### config.mk
export PLATFORM = ihp-sg13g2
export DESIGN_NAME = picoblaze_interrupt_controller
export DESIGN_NICKNAME = d
export VERILOG_FILES = /design/src/rtl/picoblaze_interrupt_controller.sv
export SDC_FILE = /design/constraint.sdc
export NUM_CORES = 1
export LEC_CHECK = 0
export BUFFER_PORTS_ARGS = -buffer_cell sg13g2_buf_2
export CAP_MARGIN = 20
export CORE_UTILIZATION = 45
export CTS_CLUSTER_DIAMETER = 50
export DETAILED_ROUTE_END_ITERATION = 6
export GPL_TIMING_DRIVEN = 0
export PLACE_DENSITY = 0.65
export SYNTH_ARGS = -nofsm -noshare
export SYNTH_HDL_FRONTEND = slang
export SYNTH_SLANG_ARGS = --single-unit
### constraint.sdc
create_clock -name clk -period 1.1 [get_ports clk]
set_input_delay 0.055 -clock clk [delete_from_list [all_inputs] [get_ports clk]]
set_output_delay 0.055 -clock clk [all_outputs]
set_load 0.01 [all_outputs]
### src/rtl/picoblaze_interrupt_controller.sv
// Four-source interrupt controller on a PicoBlaze port window (status, mask, data/EOI, overrun).
// Define INT_ROUND_ROBIN_EN for round-robin arbitration; fixed lowest-index priority otherwise.
module picoblaze_interrupt_controller #(
  parameter logic [7:0]  PORT_BASE          = 8'h10,
  parameter int unsigned ACK_TIMEOUT_CYCLES = 1023
) (
  input  logic        clk,
  input  logic        reset,
  input  logic [3:0]  irq_event,
  input  logic [31:0] irq_data,
  output logic        interrupt,
  input  logic        interrupt_ack,
  input  logic [7:0]  port_id,
  input  logic        read_strobe,
  input  logic        write_strobe,
  input  logic [7:0]  out_port,
  output logic [7:0]  in_port,
  output logic [3:0]  overrun
);

  typedef enum logic [1:0] {IDLE, REQ, SERVICE} state_t;

  localparam logic [7:0]  ADDR_STATUS  = {PORT_BASE[7:2], 2'd0};
  localparam logic [7:0]  ADDR_MASK    = {PORT_BASE[7:2], 2'd1};
  localparam logic [7:0]  ADDR_EOI     = {PORT_BASE[7:2], 2'd2};
  localparam logic [7:0]  ADDR_OVR     = {PORT_BASE[7:2], 2'd3};
  localparam logic [15:0] TIMEOUT_LAST = 16'(ACK_TIMEOUT_CYCLES - 1);

  state_t      state, state_next;
  logic [3:0]  pending, mask, overrun_flags, irq_prev;
  logic        hist_valid;
  logic [7:0]  data [4];
  logic [1:0]  grant_id, grant_sel;
  logic        timeout;
  logic [15:0] ack_count;
  logic [3:0]  eligible, rise, eoi_clear, ovr_set, ovr_clear;
  logic        grant_load, eoi, timeout_hit, status_read;
  logic [7:0]  read_value;
  logic        unused_out_bits;

  assign unused_out_bits = ^out_port[7:4];
  assign overrun         = overrun_flags;
  assign eligible        = pending & mask;
  // History is invalid for one cycle after reset so a level already high is not an edge.
  assign rise            = hist_valid ? (irq_event & ~irq_prev) : 4'b0000;
  assign eoi_clear       = eoi ? (4'b0001 << grant_id) : 4'b0000;
  assign ovr_set         = rise & pending & ~eoi_clear;
  assign ovr_clear       = (write_strobe && port_id == ADDR_OVR) ? out_port[3:0] : 4'b0000;
  assign status_read     = read_strobe && port_id == ADDR_STATUS;

`ifdef INT_ROUND_ROBIN_EN
  logic [1:0] rr_ptr, rr_idx;

  always_comb begin
    grant_sel = rr_ptr;
    rr_idx    = rr_ptr;
    for (int k = 3; k >= 0; k--) begin
      rr_idx = rr_ptr + 2'(k);
      if (eligible[rr_idx]) grant_sel = rr_idx;
    end
  end

  always_ff @(posedge clk) begin
    if (reset) rr_ptr <= 2'd0;
    else if (grant_load) rr_ptr <= grant_sel + 2'd1;
  end
`else
  always_comb begin
    grant_sel = 2'd0;
    for (int i = 3; i >= 0; i--) begin
      if (eligible[i]) grant_sel = 2'(i);
    end
  end
`endif

  always_comb begin
    state_next  = state;
    grant_load  = 1'b0;
    eoi         = 1'b0;
    timeout_hit = 1'b0;
    case (state)
      IDLE: begin
        if (|eligible) begin
          state_next = REQ;
          grant_load = 1'b1;
        end
      end
      REQ: begin
        if (interrupt_ack) begin
          state_next = SERVICE;
        end else if (ack_count == TIMEOUT_LAST) begin
          state_next  = IDLE;
          timeout_hit = 1'b1;
        end
      end
      SERVICE: begin
        if (write_strobe && port_id == ADDR_EOI) begin
          state_next = IDLE;
          eoi        = 1'b1;
        end
      end
      default: state_next = IDLE;
    endcase
  end

  always_comb begin
    read_value = 8'h00;
    case (port_id)
      ADDR_STATUS: read_value = {timeout, 3'b000, state != IDLE, 1'b0, grant_id};
      ADDR_MASK:   read_value = {4'h0, mask};
      ADDR_EOI:    read_value = data[grant_id];
      ADDR_OVR:    read_value = {4'h0, overrun_flags};
      default:     read_value = 8'h00;
    endcase
  end

  always_ff @(posedge clk) begin
    if (reset) begin
      state         <= IDLE;
      interrupt     <= 1'b0;
      in_port       <= 8'h00;
      pending       <= 4'h0;
      overrun_flags <= 4'h0;
      mask          <= 4'hF;
      grant_id      <= 2'd0;
      timeout       <= 1'b0;
      ack_count     <= 16'd0;
      irq_prev      <= 4'h0;
      hist_valid    <= 1'b0;
      for (int i = 0; i < 4; i++) data[i] <= 8'h00;
    end else begin
      state         <= state_next;
      interrupt     <= (state_next == REQ);
      in_port       <= read_value;
      irq_prev      <= irq_event;
      hist_valid    <= 1'b1;
      pending       <= (pending & ~eoi_clear) | rise;
      overrun_flags <= (overrun_flags & ~ovr_clear) | ovr_set;
      ack_count     <= (state == REQ) ? ack_count + 16'd1 : 16'd0;
      if (grant_load) grant_id <= grant_sel;
      if (write_strobe && port_id == ADDR_MASK) mask <= out_port[3:0];
      if (timeout_hit) timeout <= 1'b1;
      else if (status_read) timeout <= 1'b0;
      // A new edge replaces the byte only when the slot is free or being retired this cycle.
      for (int i = 0; i < 4; i++) begin
        if (rise[i] && (!pending[i] || eoi_clear[i])) data[i] <= irq_data[8*i +: 8];
      end
    end
  end

endmodule

==> run summary, run 1 <==
WS Path Type: register to register
GRT Total Usage: 0.0977
Routed via count: 5293
Tcrit/Tclk final: 1.08
Largest family of logic cells by synthesized area: simple AND/OR/NAND/NOR gates
Worst Slack Setup Final: -0.0870 ns
Synth unique cells: 35
Worst Setup SP: state[1]
Area of the multi-input gates: 0.00477 sq mm
Layout area overhead: 33.6%
Final hold viol count: 0
PD cells: 628 mW/mm^2
Power Internal: 6.58 mW
Hold Path Class: primary input to register
Period minus WS final: 1.19 ns
XOR/XNOR Fraction of Synth Area: 0.0214
Root buffer cell: buf_8
Router iterations before antenna repair: 4
TritonCTS clock tree: built
R2r worst-path depth: 8
Fin. max-slew vios: 0
Commonest cells after routing, fill and taps aside: 86 x buf_2, 80 x tiehi, 78 x buf_1
P_sw: 1.39 mW
Worst setup endpoint: pending[1]
R2R Path Start: state[1]
# nets final: 929
Chip height: 180 um
Number of routed nets with antenna violations: 0
Clk pin slew, worst setup/hold paths: 0.03 ns
Max cap viols: 0
Status: complete, but fails checks
Number of synthesized register bits: 80
# fillers: 1097
Design area: 0.0127 sq mm
First-pass GRT wire length: 36300 um
Initial antenna violation count: 0
Max_slew headroom: 0.867
Max FO, Critical Path: 5
HPWL Detailed: 18100 um
Switching Share: 0.174
Simple-gate share of the synthesized area: 0.325
Via-to-Cell Ratio: 6.08
Share of layout cells above drive strength 1: 0.189
Clock network power share: 0.391
TritonCTS Sinks: 80
Crit path launch type: register
Skew-Pair Late Insertion Delay: 0.30 ns
Syn Area/Cell: 15.2 sq um
Final design utilization: 0.609
Flop-to-flop setup slack: -0.09 ns
VDD IR max: 8940 uV
Port bufs: 62
Vias in the first global route: 5228
First DRT Iteration DRCs: 527
Worst R2R End: pending[1]
WL final: 23600 um
P_leak: 591 nW
Core area: 0.0208 sq mm
Num rows: 38
I/O pin total: 70
Max-fanout violation count: 1
Most common cell after layout, fill and taps aside: buf_2
Tightest Pin Transition: 0.334 ns
Grt ovf: 0
Initial core utilization: 0.456
Reg area: 0.00393 sq mm
Die Wd: 180 um
RSZ-0062 raised after global routing: yes
FMAX: 842 MHz
WP data required: 1.27 ns
Power Total: 7.97 mW
Antenna Cells: 0
Most used DFF post-synth: dfrbpq_1
Failing checks: max-fanout violations, negative setup slack
Area of placed instances: 0.0110 sq mm
Post-Syn Area: 0.00949 sq mm
Tapcells inserted: 0
CP arrival: 1.36 ns
Compound-Gate Fraction of Synth Area: 0.0980
Max Root-Sink Buffers: 2
Mux contribution to synthesized area: 0.0493
Die area: 0.0325 sq mm
Synth Warn #: 1
CP endpoint kind: register
Syn Inst Count: 625
GP Congestion: 0.498
Share of power burned in registers: 0.517
# DRC: 0
Clock skew: 0.0122 ns
Logic pwr share: 0.091
H-tree Lvls: 4
Sequential share of the synthesized area: 0.413
CTS Buf Count: 17
Wire length per cell: 27.1 um
Largest net degree at the start of global routing: 17
Setup violators final: 29
==> final cells by class <==
class,instances,share of cell area
timing repair buffer,153,0.139
tie,80,0.0458
sequential,80,0.309
multi-input combinational,437,0.376
inverter,41,0.0177
clock buffer,17,0.0591
buffer,62,0.0529
==> power groups by stage <==
| stage | Clock (mW) | Sequential (mW) | Combinational, mW |
|---|---|---|---|
| detailed placement | 0 | 4.15 | 0.637 |
| floorplan | 0 | 4.12 | 0.408 |
| CTS | 3.18 | 4.11 | 0.697 |
| global route | 3.30 | 4.13 | 0.792 |
| global placement | 0 | 4.14 | 0.585 |
| finish | 3.12 | 4.12 | 0.727 |
==> Yosys cell counts, types with 14 or more instances <==
library cell,number,area [sq um]
nor4_1,37,403
nand2_1,45,327
nand3_1,36,327
or4_1,33,479
dfrbpq_1,80,3920
inv_1,40,218
buf_4,14,203
nor2b_1,43,390
o21ai_1,49,445
a21oi_1,45,408
and3_1,32,406
buf_1,42,305
nor2_1,23,167
==> repair_timing <==
item,in CTS,in global routing
gates resized for setup,50,38
endpoints found under the hold margin,16,1
hold buffers,10,1
setup buffers,21,10
pin swaps,18,24
endpoints found under the setup margin,44,49
cloned,0,0
==> worst min path at each step <==
| stage | start | end | slack (ns) | cells past startpoint |
|---|---|---|---|---|
| CTS | irq_data[20] | data[2][4] | 0.0004 | 4 |
| detailed placement | irq_event[3] | irq_prev[3] | 0.22 | 2 |
| global placement | irq_event[3] | irq_prev[3] | 0.22 | 2 |
| finish | irq_data[20] | data[2][4] | 0.02 | 4 |
| global route | irq_data[20] | data[2][4] | 0.001 | 4 |
| floorplan | irq_event[0] | irq_prev[0] | 0.15 | 1 |
==> per-stage QoR <==
stage               instances  hold slack (ns)  setup TNS (ns)  worst slack, ns
floorplan                 704            0.145               0            0.127
global placement          766            0.217          -0.782           -0.108
detailed placement        815            0.220          -11.27           -0.321
CTS                       862         0.000408          -0.492          -0.0604
global route              870         0.000996           -4.48           -0.170
finish                    870           0.0189          -0.954          -0.0870
==> routing by layer <==
layer,GRT usage,wire (um),vias up
Metal5,0,5,-
Metal2,0.254,12100,2349
Metal3,0.145,9870,264
Metal1,-,-,2678
Metal4,0.00508,1630,2
==> critical path, cell delays in order, from the launching register on <==
cell and delay (ns):
dfrbpq_2 0.18, nor2b_2 0.14, nand4_1 0.15, buf_4 0.13, buf_8 0.08, buf_16 0.07
o21ai_1 0.11, buf_2 0.13, a21oi_2 0.06
==> flip-flops by register name, indices dropped and copies added, names as in the netlist, named ones only <==
| signal | cells |
|---|---|
| overrun | 4 |
| in_port | 8 |
| mask | 4 |
| pending | 4 |
| data | 32 |
| interrupt | 1 |
| ack_count | 16 |
| state | 1 |
| grant_id | 2 |
| timeout | 1 |
| irq_prev | 4 |
| hist_valid | 1 |
==> kinds of logic (layout without fill, tap and decap cells) <==
| group | count (synthesis) | in the layout |
|---|---|---|
| AOI/OAI and AO/OA | 101 | 101 |
| xor gates and xnor gates | 14 | 14 |
| buffers and inverters | 107 | 273 |
| DFF | 80 | 80 |
| muxes | 17 | 17 |
| other | 1 | 80 |
| and+or+nand+nor | 305 | 305 |
Power figures use the tool's default switching activity.
==> inputs of run 2 (changes only) <==
- ABC_AREA: not set -> 1
- PLACE_DENSITY: 0.65 -> 0.68
==> run 2 against run 1 <==
  * Die area down 22%
  * Sequential share of layout area grew 7.6 points
  * Sequential cell count did not move
  * The run still ends with max-fanout violations, negative setup slack unresolved
  * Fmax up 1.9%
  * Critical path type unchanged
  * Via count is 29% lower
  * Wire length fell by 35%
  * Largest cell class is now sequential cells
  * Design area fell by 20%
  * Core utilization increased by 7.4 points
  * Sequential power about the same
==> run summary, run 2 <==
Status: complete, but fails checks (unchanged)
Failing checks: max-fanout violations, negative setup slack (unchanged)
Routed via count: 3743 (was 5293)
Final hold viol count: 0 (unchanged)
Flop-to-flop setup slack: -0.07 ns (was -0.09 ns)
GRT Total Usage: 0.0814 (was 0.0977)
Wire length per cell: 21.3 um (was 27.1 um)
CP max stage delay: 0.20 ns (was 0.18 ns)
Most common cell after layout, fill and taps aside: tiehi (was buf_2)
Cell class contributing the biggest share of worst-path delay: simple AND/OR/NAND/NOR gates (was buffers and inverters)
RSZ-0062 raised after global routing: yes (unchanged)
Largest regs: data (32), ack_count (16), in_port (8) (unchanged)
Largest net degree at the start of global routing: 17 (unchanged)
Chip height: 159 um (was 180 um)
Max-fanout violation count: 1 (unchanged)
HPWL Detailed: 10700 um (was 18100 um)
Hold wc startpoint: reset (was irq_data[20])
Synth Warn #: 1 (unchanged)
WS Path Type: register to register (unchanged)
First-pass GRT wire length: 23600 um (was 36300 um)
Router iterations before antenna repair: 4 (unchanged)
Port bufs: 64 (was 62)
WL final: 15300 um (was 23600 um)
Worst Slack Setup Final: -0.0653 ns (was -0.0870 ns)
WP data required: 1.31 ns (was 1.27 ns)
Min-Delay Path Depth: 5 (was 4)
Slowest CP cell: dfrbpq_2 (unchanged)
First DRT Iteration DRCs: 237 (was 527)
Clk pin slew, worst setup/hold paths: 0.03 ns (about the same)
Max FO, Critical Path: 3 (was 5)
H-tree Lvls: 4 (unchanged)
Most used DFF post-synth: dfrbpq_1 (unchanged)
Tcrit/Tclk final: 1.06 (was 1.08)
Crit path launch type: register (unchanged)
VDD IR max: 15600 uV (was 8940 uV)
# nets final: 781 (was 929)
R2R Path Start: ack_count[6] (was state[1])
TritonCTS clock tree: built (unchanged)
I/O pin total: 70 (unchanged)
Tapcells inserted: 0 (unchanged)
CP endpoint kind: register (unchanged)
Setup violators final: 11 (was 29)
Die Wd: 159 um (was 180 um)
Syn Inst Count: 444 (was 625)
Synth area leader: dfrbpq_1 (unchanged)
Hold Path Class: primary input to register (unchanged)
CP arrival: 1.38 ns (was 1.36 ns)
Skew-Pair Late Insertion Delay: 0.33 ns (was 0.30 ns)
Fin. max-slew vios: 0 (unchanged)
Initial antenna violation count: 0 (unchanged)
Power Total: 6.53 mW (was 7.97 mW)
Period minus WS final: 1.17 ns (was 1.19 ns)
Number of routed nets with antenna violations: 0 (unchanged)
Core area: 0.0149 sq mm (was 0.0208 sq mm)
Max reg flops: 32 (unchanged)
P_leak: 362 nW (was 591 nW)
Crit-path cells: nand2_1, nor2_2, nand4_1, buf_2, buf_2, nor4_2, o21ai_1, nor2b_1 (was nor2b_2, nand4_1, buf_4, buf_8, buf_16, o21ai_1, buf_2, a21oi_2)
Syn Area/Cell: 15.6 sq um (was 15.2 sq um)
Post-synth top cells: 96 x nand2_1, 80 x dfrbpq_1, 47 x inv_1 (was 80 x dfrbpq_1, 49 x o21ai_1, 45 x a21oi_1, 45 x nand2_1, 43 x nor2b_1)
Die area: 0.0253 sq mm (was 0.0325 sq mm)
Grt ovf: 0 (unchanged)
Count leader, synth: nand2_1 (was dfrbpq_1)
Commonest cells after routing, fill and taps aside: 80 x tiehi, 74 x buf_2, 72 x dfrbpq_1 (was 86 x buf_2, 80 x tiehi, 78 x buf_1)
Initial core utilization: 0.464 (was 0.456)
Clock skew: 0.00254 ns (was 0.0122 ns)
R2r worst-path depth: 8 (unchanged)
Synth top area share: 0.566 (was 0.413)
Max cap viols: 0 (unchanged)
Vias in the first global route: 3785 (was 5228)
Tightest Pin Transition: 0.213 ns (was 0.334 ns)
Critical path buffer and inverter count: 2 (was 4)
Via-to-Cell Ratio: 5.18 (was 6.08)
PD cells: 640 mW/mm^2 (was 628 mW/mm^2)
Most frequent CP cell: buf_2
# DRC: 0 (unchanged)
Max_slew headroom: 0.915 (was 0.867)
Worst R2R End: ack_count[14] (was pending[1])
Final design utilization: 0.683 (was 0.609)
WHS Endpoint: data[1][7] (was data[2][4])
Synth unique cells: 25 (was 35)
GP Congestion: 0.495 (was 0.498)
Sequential share of the synthesized area: 0.566 (was 0.413)
Num rows: 32 (was 38)
FMAX: 858 MHz (was 842 MHz)
Number of synthesized register bits: 80 (unchanged)
TritonCTS Sinks: 80 (unchanged)
Antenna Cells: 0 (unchanged)
Top reg by flops: data (unchanged)
Max Root-Sink Buffers: 2 (unchanged)
Share of layout cells above drive strength 1: 0.270 (was 0.189)
Layout area overhead: 47.2% (was 33.6%)
Root buffer cell: buf_4 (was buf_8)
Ranking of synthesized cells by area: dfrbpq_1 57%, nand2_1 10%, nand3_1 5.8% (was dfrbpq_1 41%, or4_1 5.0%, o21ai_1 4.7%)
Post-Syn Area: 0.00692 sq mm (was 0.00949 sq mm)
CTS Buf Count: 17 (unchanged)
==> run 2: worst max path at each step <==
stage	startpoint	endpoint	depth (start not counted)
floorplan	ack_count[0]	ack_count[15]	7
global placement	port_id[6]	data[1][2]	10
detailed placement	port_id[6]	data[1][2]	11
CTS	state[1]	data[2][3]	8
global route	ack_count[8]	ack_count[15]	8
finish	ack_count[6]	ack_count[14]	8
==> run 2: cell families after synthesis <==
family	after synthesis	synth area share
AOI/OAI and AO/OA	72	0.0995
buffers and inverters	60	0.0529
DFF	80	0.566
muxes	1	0.00262
other	1	0.00105
and+or+nand+nor	230	0.278
==> run 2: layout make-up <==
type,count,area [sq um]
tie,80,581
inverter,48,278
multi-input combinational,303,2880
clock buffer,17,392
sequential,80,3930
timing repair buffer,183,2030
fill,736,4730
buffer,11,96.2
==> run 2: what timing repair did <==
action	in CTS	in global routing
setup buffers	46	20
pin swaps	17	25
hold endpoints to repair	55	8
hold buffers	45	2
endpoints found under the setup margin	46	49
gates resized for setup	31	67
==> run 2: where the power goes <==
group | switching (mW) | internal, mW
clock network | 0.718 | 1.10
logic | 0.309 | 0.303
registers | 0.0559 | 4.05
==> run 2: worst register-to-register path: stages (launching register included) <==
cell	delay [ns]
dfrbpq_2	0.20
nand2_1	0.08
nor2_2	0.10
nand4_1	0.14
buf_2	0.12
buf_2	0.08
nor4_2	0.17
o21ai_1	0.10
nor2b_1	0.06
==> run 2: per-stage QoR <==
step / setup TNS (ns) / instances / hold WS, ns / setup WS [ns] / area (sq um)
2_1_floorplan: -0.0152 / 523 / 0.147 / -0.0152 / 7500
3_3_place_gp: -9.00 / 587 / 0.218 / -0.336 / 8080
3_5_place_dp: -13.37 / 601 / 0.220 / -0.447 / 8180
4_1_cts: -0.0283 / 709 / -0.0388 / -0.00973 / 9790
5_1_grt: -2.09 / 722 / 0.0443 / -0.120 / 10200
6_report: -0.211 / 722 / 0.0376 / -0.0653 / 10200
==> run 2: layer usage <==
metal / vias to the layer above / track usage / wire length (um)
Metal1: 2014 / - / -
Metal2: 1619 / 0.222 / 8540
Metal3: 110 / 0.117 / 6060
Metal4: 0 / 0 / 750
Metal5: - / 0 / 0
==> inputs of run 3 (changes only) <==
--- a/constraint.sdc
+++ b/constraint.sdc
@@ -3,2 +3,2 @@
 set_output_delay 0.055 -clock clk [all_outputs]
-set_load 0.01 [all_outputs]
+set_load 0.1 [all_outputs]
==> run 3 against run 2 <==
  * The run still ends with max-fanout violations, negative setup slack unresolved
  * Clock skew rose by 0.0041 ns
  * Critical path depth did not move
  * Count of clock-buffer cells in the layout rose by 15
  * Largest cell class unchanged
==> run summary, run 3 (synthesized netlist as in run 2, its figures left out) <==
FMAX: 860 MHz (was 858 MHz)
TritonCTS clock tree: built (unchanged)
# nets final: 785 (was 781)
Antenna Cells: 0 (unchanged)
Fin. max-slew vios: 0 (unchanged)
WS Path Type: register to register (unchanged)
Clk pin slew, worst setup/hold paths: 0.03 ns (about the same)
Crit path launch type: register (unchanged)
Worst Slack Setup Final: -0.0628 ns (was -0.0653 ns)
Root buffer cell: buf_4 (unchanged)
H-tree Lvls: 4 (unchanged)
RSZ-0062 raised after global routing: yes (unchanged)
Clock skew: 0.00667 ns (was 0.00254 ns)
Tcrit/Tclk final: 1.06 (about the same)
Hold wc startpoint: reset (unchanged)
Chip height: 159 um (unchanged)
Largest net degree at the start of global routing: 17 (unchanged)
P_leak: 362 nW (about the same)
# fillers: 722 (was 736)
Top reg by flops: data (unchanged)
Layout area overhead: 47.0% (was 47.2%)
Tapcells inserted: 0 (unchanged)
Commonest cells after routing, fill and taps aside: 82 x buf_1, 80 x tiehi, 76 x buf_2 (was 80 x tiehi, 74 x buf_2, 72 x dfrbpq_1)
Wire length per cell: 20.9 um (was 21.3 um)
Final hold viol count: 0 (unchanged)
CP arrival: 1.39 ns (was 1.38 ns)
WL final: 15500 um (was 15300 um)
Max-fanout violation count: 1 (unchanged)
Grt ovf: 0 (unchanged)
Die area: 0.0253 sq mm (unchanged)
Hold_buf cts: 48 (was 45)
GP Congestion: 0.501 (was 0.495)
R2r worst-path depth: 8 (unchanged)
WP data required: 1.32 ns (was 1.31 ns)
Tightest Pin Transition: 0.241 ns (was 0.213 ns)
Router iterations before antenna repair: 4 (unchanged)
Via-to-Cell Ratio: 5.14 (was 5.18)
Period minus WS final: 1.16 ns (was 1.17 ns)
Fin Hold WS: 0.0135 ns (was 0.0376 ns)
GRT Total Usage: 0.0838 (was 0.0814)
R2R Path Start: ack_count[1] (was ack_count[6])
Skew-Pair Late Insertion Delay: 0.33 ns (about the same)
CTS Buf Count: 17 (unchanged)
Reg area: 0.00394 sq mm (was 0.00393 sq mm)
TritonCTS Sinks: 80 (unchanged)
Max FO, Critical Path: 4 (was 3)
Initial antenna violation count: 0 (unchanged)
Core area: 0.0149 sq mm (unchanged)
Share of layout cells above drive strength 1: 0.223 (was 0.270)
First-pass GRT wire length: 24200 um (was 23600 um)
Min-Delay Path Depth: 5 (unchanged)
Routed via count: 3807 (was 3743)
PD cells: 664 mW/mm^2 (was 640 mW/mm^2)
I/O pin total: 70 (unchanged)
Setup violators final: 22 (was 11)
Most common cell after layout, fill and taps aside: buf_1 (was tiehi)
Metal2 usage: 0.224 (was 0.222)
VDD IR max: 13500 uV (was 15600 uV)
Max cap viols: 0 (unchanged)
HPWL Detailed: 10800 um (was 10700 um)
Final design utilization: 0.682 (was 0.683)
Most crowded layer after global routing: Metal2 (unchanged)
Vias in the first global route: 3807 (was 3785)
Port bufs: 64 (unchanged)
Power Total: 6.76 mW (was 6.53 mW)
Metal4 Use GR: 0.00444 (was 0)
CP endpoint kind: register (unchanged)
# DRC: 0 (unchanged)
Num rows: 32 (unchanged)
Global routing usage on Metal3: 0.120 (was 0.117)
Largest regs: data (32), ack_count (16), in_port (8) (unchanged)
Failing checks: max-fanout violations, negative setup slack (unchanged)
Worst Setup SP: ack_count[1] (was ack_count[6])
Max Root-Sink Buffers: 2 (unchanged)
Initial core utilization: 0.464 (unchanged)
Hold Path Class: primary input to register (unchanged)
Status: complete, but fails checks (unchanged)
Max reg flops: 32 (unchanged)
Max_slew headroom: 0.904 (was 0.915)
Area of the multi-input gates: 0.00276 sq mm (was 0.00288 sq mm)
First DRT Iteration DRCs: 245 (was 237)
Die Wd: 159 um (unchanged)
Number of routed nets with antenna violations: 0 (unchanged)
## run 3: final timing paths
kind / endpoint / slack [ns]
max: ack_count[14] / -0.06
min: data[1][7] / 0.01
max reg2reg: ack_count[14] / -0.06
min reg2reg: data[1][2] / 0.30
## run 3: repair_timing
action,4_1_cts,5_1_grt
endpoints found under the hold margin,55,2
pin swaps,14,15
setup buffers,57,12
gates resized for setup,32,34
setup endpoints to repair,46,52
## run 3: per-stage QoR
step | setup WS [ns] | cell area (sq um) | std cells | setup TNS (ns)
after floorplan | -0.0153 | 7500 | 523 | -0.0153
after global placement | -0.372 | 8080 | 587 | -9.37
after detailed placement | -0.447 | 8180 | 601 | -13.54
after CTS | -0.0224 | 10100 | 737 | -0.153
after global routing | -0.128 | 10200 | 741 | -3.26
final | -0.0628 | 10200 | 741 | -0.366
## run 3: routing by layer
layer	wire, um	up-vias
Metal5	0	-
Metal3	6160	133
Metal2	8530	1647
Metal1	-	2027
Metal4	815	0
## run 3: worst max-delay path, cell delays in order (launching register included)
cell,delay [ns]
dfrbpq_2,0.19
nand2_2,0.06
nor3_2,0.17
nand4_1,0.13
buf_2,0.13
nor3_2,0.11
nand3_1,0.11
buf_1,0.10
nor2b_1,0.07
## run 3: report_power, final
group | internal, mW | total, mW | switching [mW]
Combinational | 0.300 | 0.631 | 0.331
Sequential | 4.05 | 4.10 | 0.0536
Clock | 1.25 | 2.03 | 0.778
Total | 5.60 | 6.76 | 1.16
## run 3: final cells by class
| type | count | share of cell area |
|---|---|---|
| Buffer | 11 | 0.00945 |
| Tie cell | 80 | 0.0570 |
| Clock buffer | 32 | 0.0492 |
| Multi-Input combinational cell | 303 | 0.271 |
| Timing Repair Buffer | 187 | 0.200 |
| Inverter | 48 | 0.0267 |
| Sequential cell | 80 | 0.387 |
